**config.mk**
```make
export PLATFORM = asap7
export DESIGN_NAME = avl_copy_master
export DESIGN_NICKNAME = d
export VERILOG_FILES = /design/src/rtl/vga_avl_pkg.sv /design/src/rtl/avl_copy_latency_ctr.sv /design/src/rtl/avl_copy_master.sv
export SDC_FILE = /design/constraint.sdc
export NUM_CORES = 1
export LEC_CHECK = 0
export ABC_AREA = 0
export BUFFER_PORTS_ARGS = -buffer_cell BUFx2_ASAP7_75t_R
export CAP_MARGIN = 20
export CORE_MARGIN = 2
export CORE_UTILIZATION = 50
export CORNER = TC
export CTS_CLUSTER_DIAMETER = 30
export DETAILED_ROUTE_END_ITERATION = 6
export GPL_ROUTABILITY_DRIVEN = 1
export MAX_ROUTING_LAYER = M5
export PLACE_DENSITY = 0.77
export SLEW_MARGIN = 20
export SYNTH_ARGS = -nofsm -noshare
export SYNTH_HDL_FRONTEND = slang
export SYNTH_SLANG_ARGS = --single-unit
```
**constraint.sdc**
```tcl
# times in ps, capacitances in fF
create_clock -name CLK -period 480 [get_ports CLK]
set_input_delay 0 -clock CLK [delete_from_list [all_inputs] [get_ports CLK]]
set_output_delay 0 -clock CLK [all_outputs]
set_load 0.5 [all_outputs]
```
**src/rtl/vga_avl_pkg.sv**
```systemverilog
// Shared definitions for the VGA text/tank slave and the Avalon copy master that feeds it.
package vga_avl_pkg;

  localparam int unsigned DEFAULT_ADDR_W = 12;

  // Word addresses in the VGA slave register map.
  localparam int unsigned PALETTE_BASE  = 2048;
  localparam int unsigned CTRL_REG      = 2056;
  localparam int unsigned WALL_POS_BASE = 2067;
  localparam int unsigned VRAM_WORDS    = 1200;

  localparam int unsigned LAT_CNT_W   = 2;
  localparam logic [3:0]  BYTE_EN_ALL = 4'hF;

  typedef enum logic [2:0] {
    CopyIdle,
    CopyRdReq,
    CopyRdWait,
    CopyWrReq,
    CopyFinish
  } copy_state_t;

endpackage

```
**src/rtl/avl_copy_latency_ctr.sv**
```systemverilog
// Load/decrement counter that times the fixed slave read latency after a read is accepted.
module avl_copy_latency_ctr #(
  parameter int unsigned CNT_W = 2
) (
  input  logic             CLK,
  input  logic             RESET,
  input  logic             load,
  input  logic [CNT_W-1:0] load_val,
  input  logic             dec,
  output logic             expired
);

  logic [CNT_W-1:0] cnt_q, cnt_d;

  always_comb begin
    cnt_d = cnt_q;
    if (load) begin
      cnt_d = load_val;
    end else if (dec && (cnt_q != '0)) begin
      cnt_d = cnt_q - CNT_W'(1);
    end
  end

  always_ff @(posedge CLK) begin
    if (RESET) begin
      cnt_q <= '0;
    end else begin
      cnt_q <= cnt_d;
    end
  end

  // High in the final wait cycle, which is the cycle the read data is valid on the bus.
  assign expired = (cnt_q <= CNT_W'(1));

endmodule

```
**src/rtl/avl_copy_master.sv**
```systemverilog
// Avalon-MM master copying a block of 32-bit words between two slave word addresses,
// one read followed by one write per word, in ascending address order.
module avl_copy_master
  import vga_avl_pkg::*;
#(
  parameter int unsigned ADDR_W       = DEFAULT_ADDR_W,
  parameter int unsigned READ_LATENCY = 1
) (
  input  logic              CLK,
  input  logic              RESET,
  input  logic              start,
  input  logic [ADDR_W-1:0] src_base,
  input  logic [ADDR_W-1:0] dst_base,
  input  logic [ADDR_W-1:0] length,
  output logic              busy,
  output logic              done,
  output logic [ADDR_W-1:0] words_done,
  output logic [ADDR_W-1:0] AVL_M_ADDR,
  output logic              AVL_M_READ,
  output logic              AVL_M_WRITE,
  output logic [3:0]        AVL_M_BYTE_EN,
  output logic [31:0]       AVL_M_WRITEDATA,
  input  logic [31:0]       AVL_M_READDATA,
  input  logic              AVL_M_WAITREQUEST
);

  copy_state_t       state_q, state_d;
  logic [ADDR_W-1:0] src_q, src_d;
  logic [ADDR_W-1:0] dst_q, dst_d;
  logic [ADDR_W-1:0] len_q, len_d;
  logic [ADDR_W-1:0] idx_q, idx_d;
  logic [31:0]       buf_q, buf_d;

  logic lat_load;
  logic lat_dec;
  logic lat_expired;

  avl_copy_latency_ctr #(
    .CNT_W (LAT_CNT_W)
  ) u_lat_ctr (
    .CLK      (CLK),
    .RESET    (RESET),
    .load     (lat_load),
    .load_val (LAT_CNT_W'(READ_LATENCY)),
    .dec      (lat_dec),
    .expired  (lat_expired)
  );

  always_comb begin
    state_d         = state_q;
    src_d           = src_q;
    dst_d           = dst_q;
    len_d           = len_q;
    idx_d           = idx_q;
    buf_d           = buf_q;
    lat_load        = 1'b0;
    lat_dec         = 1'b0;
    busy            = 1'b1;
    done            = 1'b0;
    AVL_M_READ      = 1'b0;
    AVL_M_WRITE     = 1'b0;
    AVL_M_ADDR      = '0;
    AVL_M_WRITEDATA = '0;

    unique case (state_q)
      CopyIdle: begin
        busy = 1'b0;
        if (start) begin
          src_d   = src_base;
          dst_d   = dst_base;
          len_d   = length;
          idx_d   = '0;
          state_d = (length == '0) ? CopyFinish : CopyRdReq;
        end
      end

      CopyRdReq: begin
        AVL_M_READ = 1'b1;
        AVL_M_ADDR = src_q + idx_q;
        if (!AVL_M_WAITREQUEST) begin
          if (READ_LATENCY == 0) begin
            buf_d   = AVL_M_READDATA;
            state_d = CopyWrReq;
          end else begin
            lat_load = 1'b1;
            state_d  = CopyRdWait;
          end
        end
      end

      CopyRdWait: begin
        lat_dec = 1'b1;
        if (lat_expired) begin
          buf_d   = AVL_M_READDATA;
          state_d = CopyWrReq;
        end
      end

      CopyWrReq: begin
        AVL_M_WRITE     = 1'b1;
        AVL_M_ADDR      = dst_q + idx_q;
        AVL_M_WRITEDATA = buf_q;
        if (!AVL_M_WAITREQUEST) begin
          idx_d   = idx_q + ADDR_W'(1);
          state_d = (idx_d == len_q) ? CopyFinish : CopyRdReq;
        end
      end

      CopyFinish: begin
        done    = 1'b1;
        state_d = CopyIdle;
      end

      default: begin
        state_d = CopyIdle;
      end
    endcase
  end

  always_ff @(posedge CLK) begin
    if (RESET) begin
      state_q <= CopyIdle;
      src_q   <= '0;
      dst_q   <= '0;
      len_q   <= '0;
      idx_q   <= '0;
      buf_q   <= '0;
    end else begin
      state_q <= state_d;
      src_q   <= src_d;
      dst_q   <= dst_d;
      len_q   <= len_d;
      idx_q   <= idx_d;
      buf_q   <= buf_d;
    end
  end

  // The word index doubles as the completed-word count: it only advances on write acceptance.
  assign words_done    = idx_q;
  assign AVL_M_BYTE_EN = BYTE_EN_ALL;

endmodule

```
; Word level (Yosys, flattened, before mapping)
; Cells that the tools add are included.
[word_totals]
wordCells = 54
in_bits = 72
reg_bits = 85
[op_classes]
mux = 21
addsub = 4
eq_ne = 9
magnitude_cmp = 1
reduce_logical = 11
[ops]
columns = operator, count
row1 = $pmux 12 s2, 2
row2 = $mux 32, 1
row3 = $add 12x12->12, 2
row4 = $mux 12, 2
row5 = $mux 3, 6
row6 = $add 12x1->12 const B, 1
row7 = $eq 12x12->1, 1
row8 = $logic_not 12->1, 1
row9 = $pmux 3 s4, 1
row10 = $mux 1, 9
row11 = $ne 2x2->1 const B, 4
row12 = $eq 3x2->1 const B, 2
row13 = $reduce_bool 2->1, 3
row14 = $reduce_and 2->1, 2
row15 = $reduce_and 4->1, 1
row16 = $eq 3x1->1 const B, 1
row17 = $eq 3x3->1 const B, 1
row18 = $logic_not 3->1, 1
row19 = $reduce_and 3->1, 1
row20 = $le 2x1->1 const B, 1
row21 = $reduce_or 2->1, 1
row22 = $sub 2x1->2 const B, 1
row23 = $logic_and 1x1->1, 1

; Depth between registers and ports, before layout
; Gate-level depths: netlist of the first run.
[depth]
ltp_word = 5
ltp_mapped = 15
ltp_nobuf = 13

; Cells and area by module
; A second synthesis of the first run with hierarchy kept.
[hier_totals]
cells_unflattened = 582
area_unflattened_um2 = 74.285
[modules_own_cells]
columns = mod, n_inst, cells_per_inst, area_per_inst_um2
row1 = avl_copy_master, 1, 570, 72.754
row2 = avl_copy_latency_ctr, 1, 12, 1.531

; Worst setup path after synthesis of the first run
; Ideal clock, no wire load.
[synth_path]
path_kind = register -> output
startpoint = reg state_q[2]
endpoint = out AVL_M_ADDR[10]
arrival_ps = 504.6
slack_ps = -24.6
path_stages_with_launch = 15
path_buffers = 2
path_cell_list = DFFHQNx1 > INVx1 > OR3x1 > BUFx2 > BUFx2 > AO32x1 > OR2x2 > FAx1 > OR5x1 > OA211x2 > AOI211x1 > OA211x2 > OA21x2 > XNOR2x2 > AND2x2
[synth_via]
elab_chain_cells = 2
[synth_lines]
columns = item, line
row1 = start: declaration, avl_copy_master.sv:27  ; copy_state_t state_q, state_d;
row2 = start signal: assignment, avl_copy_master.sv:122  ; state_q <= CopyIdle;
row3 = start signal: assignment, avl_copy_master.sv:129  ; state_q <= state_d;
row4 = $eq 3x2->1 or $eq 3x1->1 (tied branches), avl_copy_master.sv:65  ; unique case (state_q)
row5 = $pmux 12 s2 (*), avl_copy_master.sv:65
row6 = end: declaration, avl_copy_master.sv:18  ; output logic [ADDR_W-1:0] AVL_M_ADDR,
; Every way passes the cells marked *; elsewhere a longest branch is shown, timed or not.

; Worst setup path in the final report of the first run
; Same ends and word-level chain as after synthesis.

==> results of run 1 <==
[cell type report]
| class | instances | area [um2] |
|---|---|---|
| clock buffer | 12 | 1.63 |
| clock inverter | 4 | 0.321 |
| fill | 674 | 41.8 |
| inverter | 33 | 1.49 |
| multi-input combinational | 429 | 44.9 |
| sequential | 85 | 24.8 |
| tap | 88 | 2.57 |
| tie | 4 | 0.175 |
| timing repair buffer | 367 | 27.3 |
[cell families (layout without fill, tap and decap cells)]
group | Yosys count | count (layout) | synth area share [%]
buffers and inverters | 88 | 416 | 7.54
AOI/OAI and AO/OA | 165 | 165 | 25.5
adders and majority gates | 1 | 1 | 0.271
DFF | 85 | 85 | 32.9
and+or+nand+nor | 242 | 242 | 29.2
other | 1 | 4 | 0.0580
xor gates and xnor gates | 21 | 21 | 4.48
[timing repair]
action	in CTS	in global routing
hold buffers	165	45
setup buffers	5	0
hold endpoints to repair	81	26
endpoints found under the setup margin	6	5
pin swaps	9	7
gates resized for setup	5	0
[metrics by stage]
| step | TNS (ps) | power (mW) | util, % | cell area [um2] | instances |
|---|---|---|---|---|---|
| floorplan | 0 | 0.428 | - | 75.7 | 606 |
| global placement | 0 | 0.457 | 58.9 | 85.4 | 791 |
| detailed placement | 0 | 0.460 | 58.9 | 85.4 | 791 |
| CTS | -14.1 | 0.633 | 68.9 | 99.9 | 977 |
| global route | -73.1 | 0.667 | 71.2 | 103 | 1022 |
| finish | -20.8 | 0.651 | 71.2 | 103 | 1022 |
[how the worst min path moves through the flow]
stage / startpoint / end / slack, ps / cells after the start
2_1_floorplan: RESET / words_done[0] / -3 / 1
3_3_place_gp: AVL_M_READDATA[17] / buf_q[17] / 36 / 2
5_1_grt: AVL_M_WAITREQUEST / words_done[0] / 2 / 5
4_1_cts: dst_base[0] / dst_q[0] / -37 / 2
3_5_place_dp: AVL_M_READDATA[23] / buf_q[23] / 36 / 2
6_report: AVL_M_WAITREQUEST / words_done[0] / 2 / 5
[power by group through the flow]
stage	sequential [mW]	combinational, mW	clock (mW)
finish	0.269	0.232	0.150
global placement	0.277	0.179	0
floorplan	0.274	0.154	0
detailed placement	0.278	0.182	0
CTS	0.269	0.217	0.147
global route	0.271	0.241	0.156
[sequential cells by signal (all words and copies together) (netlist names)]
signal and count:
state_q 3, len_q 12, buf_q 32, src_q 12, u_lat_ctr.cnt_q 2, words_done 12
dst_q 12
[layer usage]
layer / track usage [%] / routed length (um) / vias up
M1: - / - / 2751
M2: 18.6 / 717 / 3802
M3: 19.3 / 1100 / 532
M4: 4.91 / 284 / 106
M5: 3.78 / 131 / 0
M6: - / 0 / 0
M7: - / 0 / -
[worst min-delay path, delay by kind of cell]
family	cells	cell delay, ps
buf+inv	2	38
simple gates	2	29
compound gates	1	18
[synthesized netlist by cell type, types with 2 or more instances]
cell,number
AND5x1_ASAP7_75t_R,3
XOR2x2_ASAP7_75t_R,5
OA22x2_ASAP7_75t_R,2
AND2x2_ASAP7_75t_R,26
BUFx2_ASAP7_75t_R,51
OAI21x1_ASAP7_75t_R,6
OA21x2_ASAP7_75t_R,23
AO221x1_ASAP7_75t_R,3
INVx1_ASAP7_75t_R,33
OA211x2_ASAP7_75t_R,76
OR3x1_ASAP7_75t_R,28
XNOR2x2_ASAP7_75t_R,15
OR2x2_ASAP7_75t_R,11
AND4x1_ASAP7_75t_R,8
AO32x1_ASAP7_75t_R,2
OA33x2_ASAP7_75t_R,2
OA31x2_ASAP7_75t_R,6
NOR3x1_ASAP7_75t_R,4
OR4x1_ASAP7_75t_R,12
AND3x1_ASAP7_75t_R,17
AO211x2_ASAP7_75t_R,2
AOI21x1_ASAP7_75t_R,12
NOR2x1_ASAP7_75t_R,45
OR5x1_ASAP7_75t_R,5
BUFx6f_ASAP7_75t_R,3
DFFHQNx1_ASAP7_75t_R,85
AOI22x1_ASAP7_75t_R,2
NAND2x1_ASAP7_75t_R,82
AO21x1_ASAP7_75t_R,28
==> PnR_summary.wiki, run 1 <==
{| class="wikitable"
! Metric !! Value
|-
| Outcome || finished with violations
|-
| Failing checks || setup timing
|-
| Worst hold slack across all endpoints || about 2.4 ps
|-
| Top-area cell type share of the netlist area || between 30 and 40%
|-
| Critical path's top delay family || compound AO/OA/AOI/OAI gates
|-
| I/O pin count || about 140
|-
| Total global routing track utilization || around an eighth
|-
| Type of element capturing the critical path || primary output
|-
| Part of the power in registers || between 40 and 50%
|-
| Comb pwr share || around 36%
|-
| Data arrival time at the worst-slack endpoint || just under 500 ps
|-
| Post-DR vias/cell || approximately 7.0
|-
| Syn Inst Count || between 600 and 700
|-
| WP data required || about 480 ps
|-
| Pwr per Cell Area || approximately 6300 nW/um2
|-
| Reg-to-reg slack, setup || between 60 and 70 ps
|-
| Fraction of the yosys area taken by sequential cells || around a third
|-
| Number of antenna diodes || 0
|-
| Count of synthesis-stage warnings from yosys || 1
|-
| Crit start category || flip-flop
|-
| Die Y || about 16 um
|-
| Clock-pin slew of the registers on the worst-case setup and hold paths || approximately 29 ps
|-
| Total Routed Length || approximately 2200 um
|-
| Dominant cells by area after synthesis || DFFHQNx1_ASAP7_75t_R (33%), OA211x2_ASAP7_75t_R (12%), NAND2x1_ASAP7_75t_R (9.5%)
|-
| Ratio of cells with drive above 1 in the final layout || 59.3%
|-
| Unrepaired setup endpoints after global routing || true
|-
| Start point of the critical path || state_q[2]
|-
| Number of maximum-capacitance violations || 0
|-
| Crit path setup slack, layout || -11.3 ps
|-
| R2R depth || 8
|-
| Most common cell after layout, fill and taps aside || BUFx2_ASAP7_75t_R
|-
| Worst path depth || 15
|-
| Clock net sink count || 85
|-
| Share of flip-flops with an asynchronous set or reset || 0%
|-
| CTS Root Cell || BUFx4_ASAP7_75t_R
|-
| Starting Density || roughly 52%
|-
| Worst min-delay path class || in2reg
|-
| Cell with the biggest individual delay on the critical path || DFFHQNx1_ASAP7_75t_R
|-
| WP buf/inv || 4
|-
| Vias post-DR || 7191
|-
| Cell area after technology mapping || 75.4 um2
|-
| Static power due to leakage || ~100 nW
|-
| Count of nets after finishing || around 1000
|-
| Number of optimization iterations in the first detailed-route pass || 5
|-
| IO buf count || roughly 130
|-
| H-tree Lvls || 3
|-
| Avg Cell Area, Syn || 0.125 um2
|-
| Reg-to-reg critical path endpoint || state_q[0]
|-
| Main flop type after synthesis || DFFHQNx1_ASAP7_75t_R
|-
| Endpoint of the worst setup timing path || AVL_M_ADDR[10]
|-
| Cells along the critical path || INVx2 -> OR3x1 -> AO32x1 -> OR2x2 -> FAx1 -> BUFx3 -> INVx2 -> NAND2x1 -> OA211x2 -> AOI211x1 -> OA211x2 -> OA21x2 -> XNOR2x2 -> AND2x2 -> BUFx3
|-
| Setup violation total in the final timing report || 3
|-
| Pin count of the biggest net entering global routing || between 70 and 80
|-
| Fraction of power spent switching nets || 31.8%
|-
| Worst slew slack as a fraction of its limit || between 20% and 30%
|-
| Layout-stage area growth over the synthesis result || 36.8%
|-
| Crit-path max cell delay || just over 60 ps
|-
| Initial DRC count || 236
|-
| Placeable Area || approximately 140 um2
|-
| Num CTS Buffers || 9
|-
| Final Hold Viols || 0
|-
| Distinct cell type count after synthesis || 35
|-
| Cell internal power dissipation || roughly 440 uW
|-
| Average routed wire per standard cell || about 2.2 um
|-
| Yosys reg bits || 85
|-
| Final Max Slew Viols || 0
|-
| Final period util || 102%
|-
| Clock tree skew after final layout || 4.92 ps
|-
| GRT Residual Overflow || 0
|-
| Max Clock Freq || between 2 and 2.5 GHz
|-
| Transition time at the pin with the least slew margin || approximately 220 ps
|-
| Setup slack at placement || 44.3 ps
|-
| Die footprint || 265 um2
|-
| Antenna-violating nets left || 0
|-
| Highest ir drop seen on vdd || 2.61 mV
|-
| Via count of the first global-routing pass || about 6500
|-
| Insertion delay of the later-clocked pin in the worst-skew pair || 67 ps
|-
| Crit-path max FO || 4
|-
| Final weighted congestion of routability-driven global placement || 0.652
|-
| Max Buffers Root-to-Sink || 2
|-
| DP Wirelength || around 1400 um
|-
| Placement row count || 44
|-
| Commonest cells after routing, fill and taps aside || BUFx2_ASAP7_75t_R (340), DFFHQNx1_ASAP7_75t_R (85), NAND2x1_ASAP7_75t_R (82)
|-
| Net switching power || 207 uW
|-
| Setup CP Type || reg2out
|-
| CTS tree || done
|-
| Global-route wire length before repair || ~3300 um
|-
| Post-route DRC violation count || 0
|-
| Post-synthesis cell type with the largest combined area || DFFHQNx1_ASAP7_75t_R
|-
| Chip Width || roughly 16 um
|-
| Clock period minus worst slack || approximately 490 ps
|-
| Reg2reg start || words_done[4]
|-
| Clock power frac || a little under a quarter
|}
(Power assumes the default switching activity.)
==> run 2: changes to the inputs <==
- CELL_PAD_IN_SITES_DETAIL_PLACEMENT: not set -> 1
- CELL_PAD_IN_SITES_GLOBAL_PLACEMENT: not set -> 1
- CORE_UTILIZATION: 50 -> 39
==> PnR_summary.wiki, run 2 (synthesized netlist as in run 1, its figures left out) <==
{| class="wikitable"
! Metric !! Value
|-
| Placement row count || 50 (+14%)
|-
| Chip Width || 17.9 um (+10%)
|-
| Number of maximum-capacitance violations || 0 (unchanged)
|-
| Average routed wire per standard cell || 2.48 um (+13%)
|-
| Antenna-violating nets left || 0 (unchanged)
|-
| Cells along the critical path || BUFx3 -> INVx3 -> AND2x4 -> AO32x1 -> OR2x2 -> FAx1 -> OR5x1 -> OA211x2 -> AOI211x1 -> OA211x2 -> OA21x2 -> XNOR2x2 -> AND2x2 -> BUFx3
|-
| Final period util || 103% (+0.66 points)
|-
| Critical path's top delay family || compound AO/OA/AOI/OAI gates
|-
| Standard cell area after detailed placement || 85.7 um2 (+0.41%)
|-
| Die Y || 17.9 um (+10%)
|-
| Post-Place Cells || 803 (+1.5%)
|-
| Initial DRC count || 204 (-14%)
|-
| Global-route wire length before repair || 3750 um (+15%)
|-
| Total length of routed M4 wires || 276 um (-2.8%)
|-
| Reg2reg start || words_done[4]
|-
| R2R depth || 8 (unchanged)
|-
| Total global routing track utilization || 12.0% (-0.45 points)
|-
| Reg-to-reg critical path endpoint || state_q[0]
|-
| Footprint of the multi-input gates || 45.0 um2 (+0.29%)
|-
| Total Routed Length || 2570 um (+15%)
|-
| Vias post-DR || 7132 (-0.82%)
|-
| Layout-stage area growth over the synthesis result || 38.5%
|-
| Clock-pin slew of the registers on the worst-case setup and hold paths || 27 ps (-2 ps)
|-
| Register bank with the most flops || buf_q
|-
| Most common cell after layout, fill and taps aside || BUFx2_ASAP7_75t_R
|-
| Via count of the first global-routing pass || 6971 (+7.3%)
|-
| Type of element capturing the critical path || primary output
|-
| Pwr per Cell Area || 6430 nW/um2 (+1.9%)
|-
| Area used by sequential logic in the layout || 24.8 um2 (unchanged)
|-
| Reg-to-reg slack, setup || 65 ps (about the same)
|-
| Post-route DRC violation count || 0 (unchanged)
|-
| Total design power || 672 uW (+3.2%)
|-
| Worst hold path stage count || 5 (unchanged)
|-
| Highest ir drop seen on vdd || 1.98 mV (-24%)
|-
| Final weighted congestion of routability-driven global placement || 0.628 (-3.7%)
|-
| Post-layout utilization of the core || 56.0% (-15 points)
|-
| WL M2 || 863 um (+20%)
|-
| Worst min-delay path class || in2reg
|-
| Worst slew slack as a fraction of its limit || 26.5% (-3.4 points)
|-
| Placeable Area || 187 um2 (+29%)
|-
| Clock tree skew after final layout || 3.93 ps (-0.995 ps)
|-
| Final Max Slew Viols || 0 (unchanged)
|-
| IO buf count || 131 (unchanged)
|-
| Unrepaired setup endpoints after global routing || true
|-
| Setup violation total in the final timing report || 3 (unchanged)
|-
| Start point of the critical path || state_q[1]
|-
| Total M3 wirelength after detailed routing || 1320 um (+20%)
|-
| Max Buffers Root-to-Sink || 2 (unchanged)
|-
| GRT Residual Overflow || 0 (unchanged)
|-
| Crit path setup slack, layout || -14.4 ps (-3.15 ps)
|-
| I/O pin count || 136 (unchanged)
|-
| Pin count of the biggest net entering global routing || 75 (unchanged)
|-
| Setup CP Type || reg2out
|-
| Ratio of cells with drive above 1 in the final layout || 59.7% (+0.34 points)
|-
| Post-Layout Cell Count || 1037 (+1.5%)
|-
| WP buf/inv || 3 (-1)
|-
| Commonest cells after routing, fill and taps aside || BUFx2_ASAP7_75t_R (338), DFFHQNx1_ASAP7_75t_R (85), NAND2x1_ASAP7_75t_R (82)
|-
| Die footprint || 321 um2 (+21%)
|-
| Number of optimization iterations in the first detailed-route pass || 4 (-1)
|-
| H-tree Lvls || 3 (unchanged)
|-
| Crit-path max cell delay || 62 ps (about the same)
|-
| Max Clock Freq || 2.02 GHz (-0.64%)
|-
| Transition time at the pin with the least slew margin || 235 ps (+10.8 ps)
|-
| Total of fill cells in the finished design || 1444 (+110%)
|-
| CTS tree || done
|-
| Post-DR vias/cell || 6.88 (-2.3%)
|-
| Starting Density || 40.4% (-12 points)
|-
| WP data required || 480 ps (about the same)
|-
| Final Hold Viols || 0 (unchanged)
|-
| Final instance area || 104 um2 (+1.2%)
|-
| Cell with the biggest individual delay on the critical path || DFFHQNx1_ASAP7_75t_R
|-
| Insertion delay of the later-clocked pin in the worst-skew pair || 66 ps (about the same)
|-
| Count of nets after finishing || 1006 (+0.40%)
|-
| Data arrival time at the worst-slack endpoint || 494 ps (+3 ps)
|-
| Outcome || finished with violations
|-
| Endpoint of the worst setup timing path || AVL_M_ADDR[10]
|-
| Clock net sink count || 85 (unchanged)
|-
| Crit-path max FO || 3 (-1)
|-
| Worst path depth || 14 (-1)
|-
| CTS Root Cell || BUFx4_ASAP7_75t_R
|-
| Max FFs per register || 32 (unchanged)
|-
| Clock period minus worst slack || 494 ps (+3.15 ps)
|-
| Number of antenna diodes || 0 (unchanged)
|-
| Failing checks || setup timing
|-
| Worst hold slack across all endpoints || 2.44 ps (+0.0259 ps)
|-
| Crit start category || flip-flop
|-
| Static power due to leakage || 101 nW (+2.3%)
|-
| DP Wirelength || 1600 um (+12%)
|-
| Num CTS Buffers || 9 (unchanged)
|}
[run 2: cell count changes in the layout (fill, tap and decap cells not counted), moves of 2 or more]
cell	before	now
AND2x2_ASAP7_75t_R	26	24
AND2x4_ASAP7_75t_R	0	2
BUFx3_ASAP7_75t_R	25	30
BUFx2_ASAP7_75t_R	340	338
[run 2: final cells by class]
type                       instances  share of cell area (%)
inverter                          33                    1.47
tie                                4                   0.168
tap                              100                    2.79
sequential                        85                    23.7
clock inverter                     1                  0.0698
timing repair buffer             371                    26.6
multi-input combinational        429                    43.1
clock buffer                      14                    2.05
[run 2: power by group]
group / leakage (nW) / switching, mW / internal [mW]
Combinational: 78.7 / 0.108 / 0.130
Clock: 3.03 / 0.0757 / 0.0887
Sequential: 19.0 / 0.0225 / 0.247
[run 2: worst reg2reg max path, stage delays in order (launching register included)]
cell	delay (ps)
DFFHQNx1_ASAP7_75t_R	57
OR5x1_ASAP7_75t_R	66
OR3x1_ASAP7_75t_R	49
OR3x1_ASAP7_75t_R	45
XNOR2x1_ASAP7_75t_R	25
OR5x1_ASAP7_75t_R	46
OR5x1_ASAP7_75t_R	55
AO221x1_ASAP7_75t_R	32
OA211x2_ASAP7_75t_R	35
[run 2: worst min path at each step]
stage / from / endpoint
floorplan: RESET / words_done[0]
global placement: AVL_M_READDATA[24] / buf_q[24]
detailed placement: AVL_M_READDATA[9] / buf_q[9]
CTS: AVL_M_READDATA[8] / buf_q[8]
global route: length[11] / state_q[2]
finish: AVL_M_WAITREQUEST / words_done[0]
[run 2: metal layers]
| layer | vias up | global-route usage (%) | part of all wire (%) |
|---|---|---|---|
| M1 | 2758 | - | - |
| M3 | 422 | 19.9 | 52 |
| M5 | 0 | 2.96 | 4.0 |
| M2 | 3861 | 17.2 | 34 |
| M7 | - | - | 0 |
| M6 | 0 | - | 0 |
| M4 | 91 | 4.43 | 11 |
[run 2: stage by stage]
stage                     setup slack [ps]  setup TNS [ps]
after floorplan                       1.05               0
final                                -14.4           -28.3
after detailed placement              36.7               0
after CTS                            -9.79           -16.3
after global placement                41.2               0
after global routing                 -30.8           -80.4
[run 2: timing repair]
action / 4_1_cts / 5_1_grt
pin swaps: 13 / 5
setup endpoints to repair: 5 / 6
gates resized for setup: 6 / 8
hold endpoints to repair: 81 / 25
setup buffers: 9 / 3
hold buffers: 168 / 40
==> run 3: changes to the inputs <==
- SETUP_SLACK_MARGIN: not set -> 10.0
==> PnR_summary.wiki, run 3 (synthesized netlist as in run 1, its figures left out) <==
{| class="wikitable"
! Metric !! Value
|-
| Standard cell area after detailed placement || 85.9 um2 (+0.20%)
|-
| Setup TNS after final layout || -29.9 ps (-1.58 ps)
|-
| Most common cell after layout, fill and taps aside || BUFx2_ASAP7_75t_R
|-
| Via count of the first global-routing pass || 6879 (-1.3%)
|-
| Worst hold slack across all endpoints || 4.35 ps (+1.91 ps)
|-
| Total Routed Length || 2570 um (about the same)
|-
| Outcome || finished with violations
|-
| Die footprint || 321 um2 (unchanged)
|-
| Static power due to leakage || 100 nW (-0.43%)
|-
| I/O pin count || 136 (unchanged)
|-
| Clock-pin slew of the registers on the worst-case setup and hold paths || 27 ps (about the same)
|-
| Crit-path max FO || 4 (+1)
|-
| H-tree Lvls || 3 (unchanged)
|-
| WP data required || 480 ps (about the same)
|-
| Comb pwr share || 37.8% (+2.4 points)
|-
| Num CTS Buffers || 9 (unchanged)
|-
| Cells along the critical path || INVx1 -> AND2x2 -> AO32x1 -> OR2x2 -> FAx1 -> OR5x1 -> OA211x2 -> AOI211x1 -> OA211x2 -> OA21x2 -> XNOR2x2 -> AND2x2 -> BUFx3
|-
| Critical path's top delay family || compound AO/OA/AOI/OAI gates
|-
| Register bank with the most flops || buf_q
|-
| Clock period minus worst slack || 497 ps (+2.33 ps)
|-
| Final Hold Viols || 0 (unchanged)
|-
| Final weighted congestion of routability-driven global placement || 0.620 (-1.2%)
|-
| Setup slack at placement || 31.7 ps (-4.98 ps)
|-
| Final period util || 103% (+0.49 points)
|-
| Total global routing track utilization || 11.6% (-0.40 points)
|-
| Cell internal power dissipation || 426 uW (-8.6%)
|-
| Part of the power in registers || 42.6% (+2.4 points)
|-
| DP Wirelength || 1610 um (+0.64%)
|-
| Number of maximum-capacitance violations || 0 (unchanged)
|-
| Post-DR vias/cell || 6.90 (+0.26%)
|-
| Post-route DRC violation count || 0 (unchanged)
|-
| Pin count of the biggest net entering global routing || 75 (unchanged)
|-
| Worst min-delay path class || in2reg
|-
| Final Max Slew Viols || 0 (unchanged)
|-
| Clock power frac || 19.6% (-4.9 points)
|-
| Placeable Area || 187 um2 (unchanged)
|-
| Transition time at the pin with the least slew margin || 236 ps (+0.617 ps)
|-
| Initial DRC count || 220 (+7.8%)
|-
| Max FFs per register || 32 (unchanged)
|-
| Die Y || 17.9 um (unchanged)
|-
| Post-Place Cells || 805 (+0.25%)
|-
| Chip Width || 17.9 um (unchanged)
|-
| Crit start category || flip-flop
|-
| Clock tree skew after final layout || 4.82 ps (+0.888 ps)
|-
| Post-layout utilization of the core || 55.8% (-0.16 points)
|-
| Max Buffers Root-to-Sink || 2 (unchanged)
|-
| Total design power || 633 uW (-5.7%)
|-
| Vias post-DR || 7185 (+0.74%)
|-
| Ratio of cells with drive above 1 in the final layout || 60.0% (+0.32 points)
|-
| CTS Root Cell || BUFx4_ASAP7_75t_R
|-
| Commonest cells after routing, fill and taps aside || BUFx2_ASAP7_75t_R (340), DFFHQNx1_ASAP7_75t_R (85), NAND2x1_ASAP7_75t_R (82)
|-
| Average routed wire per standard cell || 2.47 um (-0.44%)
|-
| Data arrival time at the worst-slack endpoint || 497 ps (+2 ps)
|-
| Global-route wire length before repair || 3650 um (-2.6%)
|-
| Worst slew slack as a fraction of its limit || 26.3% (-0.19 points)
|-
| Type of element capturing the critical path || primary output
|-
| CTS tree || done
|-
| Unrepaired setup endpoints after global routing || true
|-
| Setup CP Type || reg2out
|-
| Antenna-violating nets left || 0 (unchanged)
|-
| IO buf count || 131 (unchanged)
|-
| Number of antenna diodes || 0 (unchanged)
|-
| Layout-stage area growth over the synthesis result || 38.1%
|-
| Cell with the biggest individual delay on the critical path || DFFHQNx1_ASAP7_75t_R
|-
| Number of optimization iterations in the first detailed-route pass || 4 (unchanged)
|-
| Failing checks || setup timing
|-
| Starting Density || 40.4% (unchanged)
|-
| Final instance area || 104 um2 (-0.29%)
|-
| Count of nets after finishing || 1010 (+0.40%)
|-
| GRT Residual Overflow || 0 (unchanged)
|-
| Crit path setup slack, layout || -16.8 ps (-2.33 ps)
|-
| Crit-path max cell delay || 67 ps (+5 ps)
|-
| Fraction of power spent switching nets || 32.8% (+2.1 points)
|-
| WP buf/inv || 2 (-1)
|-
| Highest ir drop seen on vdd || 1.79 mV (-9.6%)
|-
| Max Clock Freq || 2.01 GHz (-0.47%)
|-
| Net switching power || 207 uW (+0.78%)
|-
| Placement row count || 50 (unchanged)
|-
| Post-Layout Cell Count || 1042 (+0.48%)
|-
| Clock net sink count || 85 (unchanged)
|-
| Setup violation total in the final timing report || 3 (unchanged)
|-
| Pwr per Cell Area || 6080 nW/um2 (-5.5%)
|-
| Insertion delay of the later-clocked pin in the worst-skew pair || 67 ps (about the same)
|-
| Total of fill cells in the finished design || 1457 (+0.90%)
|}
-- run 3: changes by cell type in the layout (fill, tap and decap cells not counted), sizes merged --
cell	delta
INV	+2
BUF	+3
-- run 3: power by group through the flow --
| stage | clock (mW) | combinational (mW) | sequential [mW] |
|---|---|---|---|
| floorplan | 0 | 0.155 | 0.274 |
| global placement | 0 | 0.181 | 0.278 |
| detailed placement | 0 | 0.184 | 0.278 |
| CTS | 0.122 | 0.223 | 0.269 |
| global route | 0.130 | 0.249 | 0.271 |
| finish | 0.124 | 0.239 | 0.270 |
-- run 3: area by class of cell --
type | count | area (um2) | area share [%]
inverter | 33 | 1.52 | 1.46
clock inverter | 3 | 0.248 | 0.238
tie | 4 | 0.175 | 0.168
timing repair buffer | 375 | 28.3 | 27.2
multi-input combinational | 429 | 44.9 | 43.2
clock buffer | 13 | 1.25 | 1.20
tap | 100 | 2.92 | 2.80
sequential | 85 | 24.8 | 23.8
-- run 3: repair_timing --
item	CTS	global route
hold buffers	168	42
gates cloned	0	0
endpoints found under the hold margin	81	25
endpoints found under the setup margin	4	5
gates resized for setup	9	11
setup buffers	7	4
pin swaps	11	11
-- run 3: final timing paths --
check                     start            endpoint  slack (ps)  cells after the start
max                  state_q[1]      AVL_M_ADDR[10]         -17                     13
min           AVL_M_WAITREQUEST          state_q[1]           4                      5
max reg2reg       words_done[3]          state_q[0]          68                      8
min reg2reg  u_lat_ctr.cnt_q[1]  u_lat_ctr.cnt_q[1]          70                      2
-- run 3: tightest hold or removal path: cells and delay by family --
family	cells	cell delay, ps
compound gates	1	9
simple gates	1	17
buf+inv	3	62
-- run 3: metal layers --
layer	share of wire [%]	wire length (um)	global-route usage [%]	up-vias
M7	0	0	-	-
M6	0	0	-	0
M5	4.3	111	3.10	0
M4	11	286	4.59	86
M3	51	1310	18.8	444
M2	34	862	16.7	3888
M1	-	-	-	2767
